<file path="src/rtl/muldiv_pkg.sv">
// Shared definitions for the iterative RV32M multiply/divide unit:
// funct3 encodings, default widths and the FSM state type.
package muldiv_pkg;

    localparam int MD_XLEN  = 32;
    localparam int MD_CNT_W = 5;

    localparam logic [2:0] F3_MUL    = 3'b000;
    localparam logic [2:0] F3_MULH   = 3'b001;
    localparam logic [2:0] F3_MULHSU = 3'b010;
    localparam logic [2:0] F3_MULHU  = 3'b011;
    localparam logic [2:0] F3_DIV    = 3'b100;
    localparam logic [2:0] F3_DIVU   = 3'b101;
    localparam logic [2:0] F3_REM    = 3'b110;
    localparam logic [2:0] F3_REMU   = 3'b111;

    typedef enum logic [1:0] {
        S_IDLE = 2'd0,
        S_CALC = 2'd1,
        S_DONE = 2'd2
    } state_t;

endpackage

</file>
<file path="src/rtl/muldiv_if.sv">
// Request/response bundle between the exec stage (master) and the mul/div unit (slave).
// Both channels are valid/ready: a transfer happens on a rising clk edge where valid and ready are both high; valid must hold until then.
interface muldiv_if #(
    parameter int XLEN = 32
);
    logic            req_valid;
    logic            req_ready;
    logic [2:0]      req_funct3;
    logic [XLEN-1:0] req_a;
    logic [XLEN-1:0] req_b;
    logic [4:0]      req_rd;
    logic            kill;
    logic            resp_valid;
    logic            resp_ready;
    logic [XLEN-1:0] resp_result;
    logic [4:0]      resp_rd;
    logic            busy;

    modport master (
        output req_valid, req_funct3, req_a, req_b, req_rd, kill, resp_ready,
        input  req_ready, resp_valid, resp_result, resp_rd, busy
    );

    modport slave (
        input  req_valid, req_funct3, req_a, req_b, req_rd, kill, resp_ready,
        output req_ready, resp_valid, resp_result, resp_rd, busy
    );
endinterface

</file>
<file path="src/rtl/muldiv_sign_fix.sv">
// Operand conditioning: turns a/b into magnitudes according to the signedness
// implied by funct3 and reports whether the selected result must be negated.
module muldiv_sign_fix
    import muldiv_pkg::*;
#(
    parameter int XLEN = MD_XLEN
) (
    input  logic [2:0]      funct3,
    input  logic [XLEN-1:0] a,
    input  logic [XLEN-1:0] b,
    output logic [XLEN-1:0] a_mag,
    output logic [XLEN-1:0] b_mag,
    output logic            res_neg
);
    logic a_signed;
    logic b_signed;
    logic a_neg;
    logic b_neg;

    always_comb begin
        a_signed = (funct3 == F3_MUL) || (funct3 == F3_MULH) || (funct3 == F3_MULHSU) ||
                   (funct3 == F3_DIV) || (funct3 == F3_REM);
        b_signed = (funct3 == F3_MUL) || (funct3 == F3_MULH) ||
                   (funct3 == F3_DIV) || (funct3 == F3_REM);
        a_neg    = a_signed & a[XLEN-1];
        b_neg    = b_signed & b[XLEN-1];
        a_mag    = a_neg ? -a : a;
        b_mag    = b_neg ? -b : b;
        // A remainder follows the dividend's sign; everything else is sign(a)^sign(b).
        res_neg  = (funct3 == F3_REM) ? a_neg : (a_neg ^ b_neg);
    end
endmodule

</file>
<file path="src/rtl/muldiv_unit.sv">
// Iterative RV32M multiply/divide unit: one radix-2 step per cycle, one request
// in flight, divide-by-zero and signed overflow answered without iterating.
module muldiv_unit
    import muldiv_pkg::*;
#(
    parameter int XLEN  = MD_XLEN,
    parameter int CNT_W = MD_CNT_W
) (
    input  logic   clk,
    input  logic   reset_n,
    muldiv_if.slave bus,
    output state_t dbg_state
);
    state_t              state_q, state_d;
    logic [CNT_W-1:0]    cnt_q, cnt_d;
    logic [2*XLEN-1:0]   acc_q, acc_d;
    logic [XLEN-1:0]     opb_q, opb_d;
    logic [2:0]          f3_q, f3_d;
    logic [4:0]          rd_q, rd_d;
    logic                neg_q, neg_d;
    logic                req_ready_q, req_ready_d;
    logic                resp_valid_q, resp_valid_d;
    logic                busy_q, busy_d;
    logic [XLEN-1:0]     resp_result_q, resp_result_d;
    logic [4:0]          resp_rd_q, resp_rd_d;

    logic [XLEN-1:0]     a_mag, b_mag;
    logic                in_neg;
    logic                div_by_zero, div_ovf;
    logic [XLEN-1:0]     special_res;
    logic [XLEN:0]       mul_sum, rem_sh, rem_diff;
    logic [2*XLEN-1:0]   acc_step, prod_fix;
    logic [XLEN-1:0]     div_word, div_fix, final_res;

    muldiv_sign_fix #(.XLEN(XLEN)) u_sign_fix (
        .funct3  (bus.req_funct3),
        .a       (bus.req_a),
        .b       (bus.req_b),
        .a_mag   (a_mag),
        .b_mag   (b_mag),
        .res_neg (in_neg)
    );

    always_comb begin
        div_by_zero = bus.req_funct3[2] && (bus.req_b == '0);
        div_ovf     = bus.req_funct3[2] && !bus.req_funct3[0] &&
                      (bus.req_a == {1'b1, {(XLEN-1){1'b0}}}) && (bus.req_b == '1);
        if (div_by_zero)
            special_res = bus.req_funct3[1] ? bus.req_a : '1;
        else
            special_res = bus.req_funct3[1] ? '0 : {1'b1, {(XLEN-1){1'b0}}};
    end

    // Step datapath: low half of acc holds the multiplier (shifted out) or the
    // dividend (shifted into the remainder), high half accumulates.
    always_comb begin
        mul_sum  = {1'b0, acc_q[2*XLEN-1:XLEN]} + (acc_q[0] ? {1'b0, opb_q} : '0);
        rem_sh   = acc_q[2*XLEN-1:XLEN-1];
        rem_diff = rem_sh - {1'b0, opb_q};
        if (!f3_q[2])
            acc_step = {mul_sum, acc_q[XLEN-1:1]};
        else if (!rem_diff[XLEN])
            acc_step = {rem_diff[XLEN-1:0], acc_q[XLEN-2:0], 1'b1};
        else
            acc_step = {rem_sh[XLEN-1:0], acc_q[XLEN-2:0], 1'b0};
        // The product is negated as a whole so MULH* see the correct borrow.
        prod_fix = neg_q ? -acc_step : acc_step;
        div_word = f3_q[1] ? acc_step[2*XLEN-1:XLEN] : acc_step[XLEN-1:0];
        div_fix  = neg_q ? -div_word : div_word;
        if (!f3_q[2])
            final_res = (f3_q[1:0] == 2'b00) ? prod_fix[XLEN-1:0] : prod_fix[2*XLEN-1:XLEN];
        else
            final_res = div_fix;
    end

    always_comb begin
        state_d       = state_q;
        cnt_d         = cnt_q;
        acc_d         = acc_q;
        opb_d         = opb_q;
        f3_d          = f3_q;
        rd_d          = rd_q;
        neg_d         = neg_q;
        req_ready_d   = req_ready_q;
        resp_valid_d  = resp_valid_q;
        busy_d        = busy_q;
        resp_result_d = resp_result_q;
        resp_rd_d     = resp_rd_q;
        case (state_q)
            S_IDLE: begin
                if (bus.req_valid && !bus.kill) begin
                    f3_d        = bus.req_funct3;
                    rd_d        = bus.req_rd;
                    neg_d       = in_neg;
                    cnt_d       = '0;
                    acc_d       = {{XLEN{1'b0}}, a_mag};
                    opb_d       = b_mag;
                    req_ready_d = 1'b0;
                    busy_d      = 1'b1;
                    if (div_by_zero || div_ovf) begin
                        state_d       = S_DONE;
                        resp_valid_d  = 1'b1;
                        resp_result_d = special_res;
                        resp_rd_d     = bus.req_rd;
                    end else begin
                        state_d = S_CALC;
                    end
                end
            end
            S_CALC: begin
                if (bus.kill) begin
                    state_d     = S_IDLE;
                    req_ready_d = 1'b1;
                    busy_d      = 1'b0;
                end else begin
                    acc_d = acc_step;
                    cnt_d = cnt_q + 1'b1;
                    if (cnt_q == CNT_W'(XLEN-1)) begin
                        state_d       = S_DONE;
                        resp_valid_d  = 1'b1;
                        resp_result_d = final_res;
                        resp_rd_d     = rd_q;
                        cnt_d         = '0;
                    end
                end
            end
            S_DONE: begin
                if (bus.kill || bus.resp_ready) begin
                    state_d      = S_IDLE;
                    resp_valid_d = 1'b0;
                    req_ready_d  = 1'b1;
                    busy_d       = 1'b0;
                end
            end
            default: begin
                state_d      = S_IDLE;
                resp_valid_d = 1'b0;
                req_ready_d  = 1'b1;
                busy_d       = 1'b0;
            end
        endcase
    end

    always_ff @(posedge clk or negedge reset_n) begin
        if (!reset_n) begin
            state_q       <= S_IDLE;
            cnt_q         <= '0;
            acc_q         <= '0;
            opb_q         <= '0;
            f3_q          <= '0;
            rd_q          <= '0;
            neg_q         <= 1'b0;
            req_ready_q   <= 1'b1;
            resp_valid_q  <= 1'b0;
            busy_q        <= 1'b0;
            resp_result_q <= '0;
            resp_rd_q     <= '0;
        end else begin
            state_q       <= state_d;
            cnt_q         <= cnt_d;
            acc_q         <= acc_d;
            opb_q         <= opb_d;
            f3_q          <= f3_d;
            rd_q          <= rd_d;
            neg_q         <= neg_d;
            req_ready_q   <= req_ready_d;
            resp_valid_q  <= resp_valid_d;
            busy_q        <= busy_d;
            resp_result_q <= resp_result_d;
            resp_rd_q     <= resp_rd_d;
        end
    end

    assign bus.req_ready   = req_ready_q;
    assign bus.resp_valid  = resp_valid_q;
    assign bus.resp_result = resp_result_q;
    assign bus.resp_rd     = resp_rd_q;
    assign bus.busy        = busy_q;
    assign dbg_state       = state_q;
endmodule

</file>
<file path="src/flat_wrapper.sv">
// flat-port wrapper written by rule: the top's interface ports become plain ports
module muldiv_unit_flat import muldiv_pkg::*;
#(
    parameter int XLEN  = MD_XLEN,
    parameter int CNT_W = MD_CNT_W
)
  (clk, reset_n, dbg_state, bus_req_valid, bus_req_funct3, bus_req_a, bus_req_b, bus_req_rd, bus_kill, bus_resp_ready, bus_req_ready, bus_resp_valid, bus_resp_result, bus_resp_rd, bus_busy);
  muldiv_if #(.XLEN(XLEN)) bus_i ();
  input  logic clk;
  input  logic reset_n;
  output state_t dbg_state;
  input wire logic [$bits(bus_i.req_valid)-1:0] bus_req_valid;
  input wire logic [$bits(bus_i.req_funct3)-1:0] bus_req_funct3;
  input wire logic [$bits(bus_i.req_a)-1:0] bus_req_a;
  input wire logic [$bits(bus_i.req_b)-1:0] bus_req_b;
  input wire logic [$bits(bus_i.req_rd)-1:0] bus_req_rd;
  input wire logic [$bits(bus_i.kill)-1:0] bus_kill;
  input wire logic [$bits(bus_i.resp_ready)-1:0] bus_resp_ready;
  output wire logic [$bits(bus_i.req_ready)-1:0] bus_req_ready;
  output wire logic [$bits(bus_i.resp_valid)-1:0] bus_resp_valid;
  output wire logic [$bits(bus_i.resp_result)-1:0] bus_resp_result;
  output wire logic [$bits(bus_i.resp_rd)-1:0] bus_resp_rd;
  output wire logic [$bits(bus_i.busy)-1:0] bus_busy;
  assign bus_i.req_valid = bus_req_valid;
  assign bus_i.req_funct3 = bus_req_funct3;
  assign bus_i.req_a = bus_req_a;
  assign bus_i.req_b = bus_req_b;
  assign bus_i.req_rd = bus_req_rd;
  assign bus_i.kill = bus_kill;
  assign bus_i.resp_ready = bus_resp_ready;
  assign bus_req_ready = bus_i.req_ready;
  assign bus_resp_valid = bus_i.resp_valid;
  assign bus_resp_result = bus_i.resp_result;
  assign bus_resp_rd = bus_i.resp_rd;
  assign bus_busy = bus_i.busy;
  muldiv_unit #(.XLEN(XLEN), .CNT_W(CNT_W)) u_core (.clk(clk), .reset_n(reset_n), .bus(bus_i), .dbg_state(dbg_state));
endmodule
</file>
<file path="config.mk">
export PLATFORM = asap7
export DESIGN_NAME = muldiv_unit_flat
export DESIGN_NICKNAME = d
export VERILOG_FILES = /design/src/rtl/muldiv_pkg.sv /design/src/rtl/muldiv_if.sv /design/src/rtl/muldiv_sign_fix.sv /design/src/rtl/muldiv_unit.sv /design/src/flat_wrapper.sv
export SDC_FILE = /design/constraint.sdc
export NUM_CORES = 1
export LEC_CHECK = 0
export BUFFER_PORTS_ARGS = -buffer_cell BUFx4_ASAP7_75t_R
export CAP_MARGIN = 20
export CORE_MARGIN = 1.5
export CORE_UTILIZATION = 55
export CORNER = BC
export DETAILED_ROUTE_END_ITERATION = 10
export GPL_TIMING_DRIVEN = 0
export PLACE_DENSITY = 0.78
export SLEW_MARGIN = 20
export SYNTH_ARGS = -nofsm -noshare
export SYNTH_HDL_FRONTEND = slang
export SYNTH_SLANG_ARGS = --single-unit
</file>
<file path="constraint.sdc">
# times in ps, capacitances in fF
create_clock -name clk -period 580 [get_ports clk]
set_clock_uncertainty 5 [all_clocks]
set_input_delay 116 -clock clk [delete_from_list [all_inputs] [get_ports clk]]
set_output_delay 116 -clock clk [all_outputs]
set_load 5 [all_outputs]
</file>
==> results of run 1 <==
## stage by stage
step / setup TNS [ps] / hold slack, ps / utilization [%] / total power, W
after floorplan: -0.140 / 32.2 / - / 0.00630
after global placement: -2331 / 33.4 / 60.3 / 0.00719
final: 0 / 34.1 / 62.4 / 0.00796
after detailed placement: -2439 / 33.5 / 60.4 / 0.00726
after global routing: -1.61 / 34.3 / 62.4 / 0.00810
after CTS: 0 / 33.7 / 62.1 / 0.00780
## final timing paths
kind / end / from / slack, ps / depth (start not counted)
hold reg to reg: u_core.bus.resp_result[11] / u_core.bus.resp_result[11] / 34 / 1
min in group asynchronous: u_core.bus.resp_result[14] / reset_n / 47 / 1
setup / recovery: u_core.bus.resp_result[25] / u_core.acc_q[31] / 2 / 20
hold / removal: u_core.bus.resp_result[11] / u_core.bus.resp_result[11] / 34 / 1
setup reg to reg: u_core.bus.resp_result[25] / u_core.acc_q[31] / 2 / 20
max in group asynchronous: u_core.bus.req_ready / reset_n / 389 / 3
## cells in the final DEF (no fill, tap or decap), types with 32 or more instances in the layout
cell,instances
OR5x1,37
AO221x1,32
AO21x1,239
AND3x1,131
INVx1,184
AND4x1,74
MAJx2,34
NOR2x1,85
OR4x1,56
NAND2x1,168
OR3x1,103
OA21x2,154
AND2x2,180
BUFx2,197
XNOR2x2,199
DFFASRHQNx1,152
XOR2x2,58
OR2x2,75
BUFx4,117
OA211x2,99
TIEHIx1,152
AOI21x1,81
OAI21x1,46
AO32x1,34
## flip-flops by register name, summed over array words and instances (netlist names), 2 cells and up
name                    flops
u_core.acc_q               64
u_core.bus.resp_result     32
u_core.opb_q               32
u_core.bus.resp_rd          5
u_core.cnt_q                5
u_core.rd_q                 5
u_core.f3_q                 3
u_core.dbg_state            2
## worst max-delay path, delay by kind of cell (launching register included)
| kind | cells | cell delay [ps] |
|---|---|---|
| AOI/OAI and AO/OA | 8 | 163 |
| xor gates and xnor gates | 2 | 55 |
| adders and majority gates | 3 | 68 |
| buffers and inverters | 3 | 73 |
| DFF | 1 | 64 |
| and+or+nand+nor | 4 | 116 |
## repair_timing
item                                    CTS  global route
endpoints found under the setup margin   34            28
setup buffers                             5            13
gates resized for setup                   8            10
pin swaps                                 6            12
## cell families (layout without fill, tap and decap cells)
logic type	after synthesis	in the layout	synth area share [%]
compound gates	836	836	30.9
xor+xnor	257	257	13.2
fa+ha+maj	36	36	1.56
buf+inv	395	561	7.50
flops	152	152	18.4
other cells	1	152	0.0140
simple gates	957	957	28.4
## power groups by stage
stage / logic [W] / clock network (W) / registers, W
after floorplan: 0.00551 / 0 / 0.000786
after global placement: 0.00638 / 0 / 0.000813
after detailed placement: 0.00645 / 0 / 0.000816
after CTS: 0.00646 / 0.000533 / 0.000808
after global routing: 0.00674 / 0.000548 / 0.000819
final: 0.00662 / 0.000535 / 0.000811
## layout make-up
type,count,share of cell area [%]
Inverter,184,2.31
Multi-Input combinational cell,2086,66.5
Clock inverter,15,1.17
Tie cell,152,1.90
Sequential cell,152,16.5
Timing Repair Buffer,138,4.16
Clock buffer,17,1.52
Tap cell,174,1.45
Buffer,207,4.47
## layer usage
layer | GRT usage, % | vias to the layer above | share of wire, %
M7 | 0 | - | 0
M6 | 0 | 0 | 0.11
M5 | 6.55 | 8 | 5.9
M4 | 5.93 | 403 | 16
M3 | 33.5 | 3059 | 48
M2 | 35.0 | 15700 | 30
M1 | - | 9939 | -
==> flow_summary_export.csv, run 1 <==
group,metric,value,unit
run_status,outcome,"completed",
clocking,clk_path_buf_depth,2,
sta,post-route-period-util,99.7,%
clocking,cts_sinks,152,
pwr,p_clk_share,6.7,%
routing,num_vias,29100,
worst_hold_path,hold_path_class,"reg -> reg",
worst_setup_path,endpoint_kind,"flop",
yosys,yosysWarningCount,1,
yosys,synth_area,313,um2
global_routing,grt_max_degree,51,
yosys,yosysSeqAreaShare,18.4,%
run,drv_cap,0,
yosys,synthCells,2634,
pwr,leakage,224,nW
clocking,clock_latency,70,ps
cells_and_area,diodes,0,
worst_setup_path,cp_slowest_stage_delay,64,ps
worst_setup_path,worst_path_most_repeated_cell,"AO21x1",
yosys,synth_area_leaders,"DFFASRHQNx1 18%, XNOR2x2 10%, AO21x1 6.7%",
floorplanning,rows,87,
worst_setup_path,cp.arrival,624,ps
pwr,switching_power,0.00391,W
sta,fin_ws,1.55,ps
worst_setup_path,cp_slowest_cell,"DFFASRHQNx1",
placement,dp.cells,3079,
yosys,synth_top_area_cell,"DFFASRHQNx1",
routing,drc,0,
yosys,synthFlopType,"DFFASRHQNx1",
sta,hold_viol,0,
clocking,htreeDepth,4,
yosys,yosysMostFrequentCell,"AO21x1",
cells_and_area,final.fill_count,2934,
routing,first_pass_iters,5,
sta,max-slew-margin-rel,56.4,%
routing,detailroute.wirelength.m4,1.68,mm
sta,fmax,1730,MHz
clocking,path_clk_slew,15,ps
yosys,syn_area_per_cell,0.119,um2
floorplanning,fp.dieH,26.9,um
pwr,p_int,0.00406,W
pwr,power_density,22800,nW/um2
placement,pre_cts_slack,-74.7,ps
global_routing,grt_pass1_vias,25000,
sta,timing.final.crit_period,578,ps
yosys,ys_ff_latch,152,
routing,vias_per_cell,9.31,
routing,wl_m2,3.07,mm
clocking,holdBufCountCts,0,
global_routing,grt_overflow_total,0,
cells_and_area,multi_input_area,232,um2
yosys,async_reset_ff_share,100,%
sta,finalSetupViolations,0,
placement,place.gp.congestion,0.678,
cells_and_area,stdcell_count,3125,
pwr,power_frac_seq,10.2,%
worst_setup_path,startpoint_type,"flop",
routing,drt_iter0_drc,924,
pwr,ir_drop,0.00638,V
placement,dpl.hpwl,8.46,mm
floorplanning,start_util,55.9,%
cells_and_area,area_growth,11.6,%
pwr,p_comb_share,83.1,%
cells_and_area,ff_latch_area,57.6,um2
worst_setup_path,path_cells,"AND2x2, FAx1, MAJx2, MAJx2, AO21x1, AO21x1, AOI211x1, BUFx6f, XNOR2x2, BUFx2, BUFx3, NAND2x1, AOI21x1, AND4x2, AND4x2, AO21x1, XNOR2x2, AO21x1, OA211x2, AOI22x1",
routing,ant_nets,0,
worst_setup_path,crit_type,"reg -> reg",
cells_and_area,nets,3017,
routing,detail_route.wirelength,10.4,mm
routing,wl_m3,4.99,mm
global_routing,grt_usage,16.6,%
pwr,switching_share,49.0,%
sta,slew_viol_final,0,
floorplanning,die_w,26.9,um
placement,portBuffers,117,
placement,placed_area,338,um2
global_routing,grt_pass1_wl,14.9,mm
floorplanning,io_pins,119,
sta,tightestPinTransition,140,ps
worst_setup_path,crit_required,625,ps
floorplanning,core_area,559,um2
clocking,tritoncts,"done",
yosys,synthTopCellsByCount,"240 x AO21x1, 210 x BUFx2, 199 x XNOR2x2, 184 x INVx1, 180 x AND2x2",
sta,rsz0062_at_grt,"true",
clocking,cts_buffers,17,
cells_and_area,layout-drive-gt1-share,42.5,%
routing,wl_per_cell,3.32,um
yosys,synth_top_cell_area_share,18.4,%
worst_setup_path,cp_max_fo,10,
floorplanning,die_area,721,um2
cells_and_area,postLayoutCellArea,349,um2
yosys,synth_cell_types,44,
clocking,cts_root_buffer,"BUFx8",
Power figures use the tool's default switching activity.
==> run 2, diff against run 1 <==
CELL_PAD_IN_SITES_DETAIL_PLACEMENT = 1   (was not set)
CELL_PAD_IN_SITES_GLOBAL_PLACEMENT = 2   (was not set)
CORE_UTILIZATION = 37   (was 55)
PLACE_DENSITY = 0.79   (was 0.78)
clock period = 470 ps   (was 580 ps; I/O delays follow)
==> flow_summary_export.csv, run 2 (synthesis gave the netlist of run 1 again) <==
group,metric,value,unit
clocking,cts_buffers,17,
cells_and_area,diodes,0,
routing,first_pass_iters,6,
cells_and_area,postLayoutCellArea,363,um2
sta,post-route-period-util,120,%
worst_setup_path,cp_slowest_stage_delay,50,ps
clocking,htreeDepth,4,
sta,slew_viol_final,0,
worst_setup_path,crit_buf_inv,6,
worst_setup_path,crit_type,"reg -> reg",
global_routing,grt_pass1_vias,25700,
cells_and_area,final_common_cell,"AO21x1",
sta,fmax,1770,MHz
clocking,cts_root_buffer,"BUFx8",
placement,portBuffers,117,
floorplanning,rows,107,
global_routing,grt_usage,13.7,%
worst_setup_path,cp.arrival,607,ps
routing,drt_iter0_drc,725,
placement,pre_cts_slack,-166,ps
run_status,violations,"setup timing",
routing,num_vias,29500,
clocking,clock_latency,67,ps
sta,max-slew-margin-rel,55.9,%
worst_setup_path,reg2reg_to,"u_core.bus.resp_result[24]",
placement,place.gp.congestion,0.676,
floorplanning,start_util,37.3,%
pwr,ir_drop,0.00788,V
pwr,power_density,28500,nW/um2
worst_setup_path,startpoint_type,"flop",
sta,rsz0062_at_grt,"true",
cells_and_area,nets,3099,
routing,wl_per_cell,3.70,um
routing,detailroute.wirelength.m4,1.25,mm
placement,dpl.hpwl,9.80,mm
worst_setup_path,crit_required,514,ps
worst_setup_path,worst_path_most_repeated_cell,"BUFx12f",
pwr,leakage,238,nW
worst_setup_path,path_cells,"BUFx6f, BUFx12f, BUFx12f, BUFx12f, OR2x2, FAx1, INVx1, OA21x2, OR3x1, AO33x2, AO221x2, BUFx3, NOR3x1, OR5x1, AND3x1, AOI221x1, OR4x1, OR5x1, AND3x1, AO21x1, NAND2x1, AND4x1, OA22x2",
worst_setup_path,cp_slowest_cell,"DFFASRHQNx1",
cells_and_area,utilization,43.2,%
cells_and_area,regMostFlops,"u_core.acc_q",
clocking,path_clk_slew,11,ps
clocking,clk_path_buf_depth,2,
routing,top_layer_used,"M7",
cells_and_area,stdcell_count,3300,
cells_and_area,layout-drive-gt1-share,45.1,%
sta,timing.final.crit_period,564,ps
cells_and_area,final_cell_mix,"234 x AO21x1, 199 x XNOR2x2, 185 x BUFx2",
worst_setup_path,reg2regPathDepth,23,
sta,finalSetupViolations,37,
sta,fin_ws,-93.9,ps
clocking,cts_sinks,152,
global_routing,grt_pass1_wl,17.0,mm
global_routing,grt_max_degree,45,
routing,vias_per_cell,8.95,
global_routing,grt_overflow_total,0,
cells_and_area,area_growth,16.0,%
worst_hold_path,hold_path_class,"reg -> reg",
cells_and_area,largest_reg_flops,64,
worst_setup_path,endpoint,"u_core.bus.resp_result[24]",
floorplanning,fp.dieH,32.1,um
placement,placed_area,342,um2
routing,ant_nets,0,
run_status,outcome,"finished, violations left",
worst_setup_path,crit_cells,23,
clocking,tritoncts,"done",
worst_setup_path,reg2reg_from,"u_core.acc_q[0]",
routing,drc,0,
worst_setup_path,crit_start,"u_core.acc_q[0]",
floorplanning,io_pins,119,
worst_setup_path,r2r_setup_slack,-94,ps
sta,hold_viol,0,
run,drv_cap,0,
worst_setup_path,endpoint_kind,"flop",
sta,tightestPinTransition,141,ps
placement,dp.cells,3173,
floorplanning,core_area,839,um2
routing,wl_m3,6.14,mm
routing,detail_route.wirelength,12.2,mm
floorplanning,die_area,1030,um2
worst_setup_path,cp_max_fo,5,
floorplanning,die_w,32.1,um
routing,wl_m2,4.40,mm
worst_setup_path,critPathTopFamily,"simple AND/OR/NAND/NOR gates",
[run 2: cell count changes in the layout (fill, tap and decap cells not counted), sizes merged]
cell,before,now
INV,188,190
CKINVDC,11,8
BUF,362,443
AND2,181,182
[run 2: per-stage QoR]
stage / total power [W] / TNS (ps) / hold slack (ps)
floorplan: 0.00780 / -2895 / 32.1
global placement: 0.00912 / -6292 / 33.5
detailed placement: 0.00919 / -6422 / 33.6
CTS: 0.0101 / -2369 / 31.7
global route: 0.0106 / -2351 / 31.7
finish: 0.0103 / -2047 / 33.6
[run 2: layout make-up]
type / count / area, um2
tie cells: 152 / 6.65
inverters: 184 / 8.21
fillers: 5575 / 476
well taps: 268 / 7.81
clock buffers: 17 / 5.31
multi-input cells: 2087 / 234
repair buffers: 221 / 23.6
clock inverters: 14 / 3.21
flip-flops and latches: 152 / 57.6
plain buffers: 205 / 17.0
[run 2: layer usage]
metal  vias up  GRT usage, %
M3        2158          29.1
M6           4        0.0239
M5           8          3.46
M7           -        0.0753
M4         244          2.99
M1       10100             -
M2       17000          30.6
[run 2: report_power, final]
| part | internal [W] | total [W] | switching, W |
|---|---|---|---|
| Combinational | 0.00412 | 0.00869 | 0.00457 |
| Sequential | 0.000802 | 0.00100 | 0.000199 |
| Clock | 0.000354 | 0.000633 | 0.000279 |
[run 2: timing repair]
action	4_1_cts	5_1_grt
gates resized for setup	68	46
hold endpoints to repair	0	0
setup buffers	66	31
pin swaps	93	79
setup endpoints to repair	49	37
cloned	4	2
hold buffers	0	0
[run 2: worst min path at each step]
| stage | start | endpoint | slack [ps] | cells after the start |
|---|---|---|---|---|
| after floorplan | u_core.bus.resp_result[11] | u_core.bus.resp_result[11] | 32 | 1 |
| after global placement | u_core.bus.resp_result[11] | u_core.bus.resp_result[11] | 33 | 1 |
| after detailed placement | u_core.bus.resp_result[11] | u_core.bus.resp_result[11] | 34 | 1 |
| after CTS | reset_n | u_core.bus.resp_result[3] | 32 | 1 |
| after global routing | reset_n | u_core.bus.resp_result[3] | 32 | 1 |
| final | u_core.bus.resp_result[11] | u_core.bus.resp_result[11] | 34 | 1 |
==> run 3, diff against run 2 <==
CORE_ASPECT_RATIO = 1.5   (was not set)
==> flow_summary_export.csv, run 3 (synthesis gave the netlist of run 1 again) <==
group,metric,value,unit
pwr,ir_drop,0.00660,V
cells_and_area,area_growth,15.3,%
floorplanning,die_w,26.7,um
cells_and_area,final_common_cell,"AO21x1",
pwr,leakage,237,nW
clocking,cts_root_buffer,"BUFx8",
worst_setup_path,cp_max_fo,6,
cells_and_area,largest_reg_flops,64,
cells_and_area,nets,3089,
placement,dp.cells,3167,
sta,fmax,1750,MHz
clocking,htreeDepth,4,
pwr,power_density,28300,nW/um2
clocking,cts_buffers,17,
clocking,clock_latency,68,ps
run_status,violations,"setup timing",
worst_setup_path,crit_buf_inv,6,
sta,finalSetupViolations,37,
sta,slew_viol_final,0,
routing,drt_iter0_drc,514,
global_routing,grt_usage,13.9,%
sta,fin_ws,-103,ps
routing,wl_per_cell,3.74,um
pwr,total_power,0.0102,W
worst_setup_path,cp.arrival,618,ps
worst_setup_path,reg2regPathDepth,23,
clocking,path_clk_slew,11,ps
worst_setup_path,worst_path_most_repeated_cell,"BUFx12f",
global_routing,grt_overflow_total,0,
routing,vias_per_cell,8.72,
worst_setup_path,startpoint_type,"flop",
cells_and_area,stdcell_count,3285,
global_routing,grt_pass1_wl,16.9,mm
floorplanning,die_area,1030,um2
worst_setup_path,crit_required,515,ps
cells_and_area,final_cell_mix,"233 x AO21x1, 199 x XNOR2x2, 189 x BUFx2",
worst_setup_path,r2r_setup_slack,-103,ps
sta,max-slew-margin-rel,53.6,%
worst_setup_path,endpoint_kind,"flop",
floorplanning,fp.dieH,38.6,um
worst_setup_path,cp_slowest_stage_delay,52,ps
sta,rsz0062_at_grt,"true",
routing,num_vias,28700,
cells_and_area,utilization,43.0,%
sta,fin_hold_ws,24.3,ps
worst_setup_path,crit_start,"u_core.acc_q[0]",
sta,timing.final.crit_period,573,ps
routing,ant_nets,0,
placement,portBuffers,117,
routing,first_pass_iters,4,
floorplanning,rows,131,
placement,place.gp.congestion,0.667,
cells_and_area,layout-drive-gt1-share,44.6,%
worst_setup_path,critPathTopFamily,"compound AO/OA/AOI/OAI gates",
clocking,tritoncts,"done",
clocking,clk_path_buf_depth,2,
worst_setup_path,reg2reg_from,"u_core.acc_q[0]",
clocking,holdBufCountCts,0,
worst_setup_path,crit_type,"reg -> reg",
sta,tightestPinTransition,148,ps
clocking,cts_sinks,152,
floorplanning,start_util,37.3,%
routing,drc,0,
worst_setup_path,path_cells,"BUFx6f, BUFx12f, BUFx12f, BUFx12f, OR2x2, FAx1, INVx1, OA21x2, OR3x1, AO33x2, AO22x2, XNOR2x2, AO22x2, OR4x1, OAI21x1, AND4x1, AND5x2, BUFx6f, AND2x4, AO21x1, XNOR2x2, AO32x1, AO221x1",
floorplanning,io_pins,119,
run,drv_cap,0,
worst_hold_path,hold_path_class,"in -> async",
sta,post-route-period-util,122,%
routing,detail_route.wirelength,12.3,mm
placement,dpl.hpwl,9.98,mm
cells_and_area,regMostFlops,"u_core.acc_q",
global_routing,grt_max_degree,56,
run_status,outcome,"finished, violations left",
sta,fin_tns_setup,-2505,ps
floorplanning,core_area,838,um2
worst_setup_path,cp_slowest_cell,"DFFASRHQNx1",
worst_setup_path,reg2reg_to,"u_core.bus.resp_result[27]",
global_routing,grt_pass1_vias,25800,
sta,hold_viol,0,
cells_and_area,diodes,0,
-- run 3: report_power, final --
group / internal (W) / total (W) / switching (W)
registers: 0.000803 / 0.000998 / 0.000195
clock network: 0.000363 / 0.000631 / 0.000268
logic: 0.00410 / 0.00860 / 0.00450
-- run 3: final cells by class --
cell class / instances / area, um2
Timing Repair Buffer: 209 / 22.8
Clock inverter: 14 / 1.81
Sequential cell: 152 / 57.6
Tap cell: 262 / 7.64
Multi-Input combinational cell: 2087 / 234
Tie cell: 152 / 6.65
Fill cell: 5503 / 478
Buffer: 207 / 16.9
Clock buffer: 18 / 5.54
Inverter: 184 / 8.11
-- run 3: worst max path at each step --
| stage | cells after the start | end | slack [ps] |
|---|---|---|---|
| 6_report | 23 | u_core.bus.resp_result[27] | -103 |
| 5_1_grt | 23 | u_core.bus.resp_result[27] | -115 |
| 4_1_cts | 24 | u_core.bus.resp_result[21] | -131 |
| 3_5_place_dp | 24 | u_core.bus.resp_result[21] | -168 |
| 3_3_place_gp | 24 | u_core.bus.resp_result[21] | -167 |
| 2_1_floorplan | 17 | u_core.bus.resp_result[28] | -88 |
-- run 3: timing repair --
item,in CTS,in global routing
resized for setup,63,41
gates cloned,4,1
setup buffers,50,40
setup endpoints to repair,53,44
pin swaps,81,74
-- run 3: per-stage QoR --
stage | setup WS (ps) | instance area [um2]
after floorplan | -87.6 | 321
after global placement | -167 | 341
after detailed placement | -168 | 342
after CTS | -131 | 357
after global routing | -115 | 361
final | -103 | 361
-- run 3: per-layer routing --
metal  track usage, %  up-vias  wire (um)
M1                  -    10100          -
M7              0.274        -         35
M2               25.8    16400       3890
M3               32.9     1793       6800
M4               2.03      322        804
M5               5.88        9        739
M6                  0        9          2
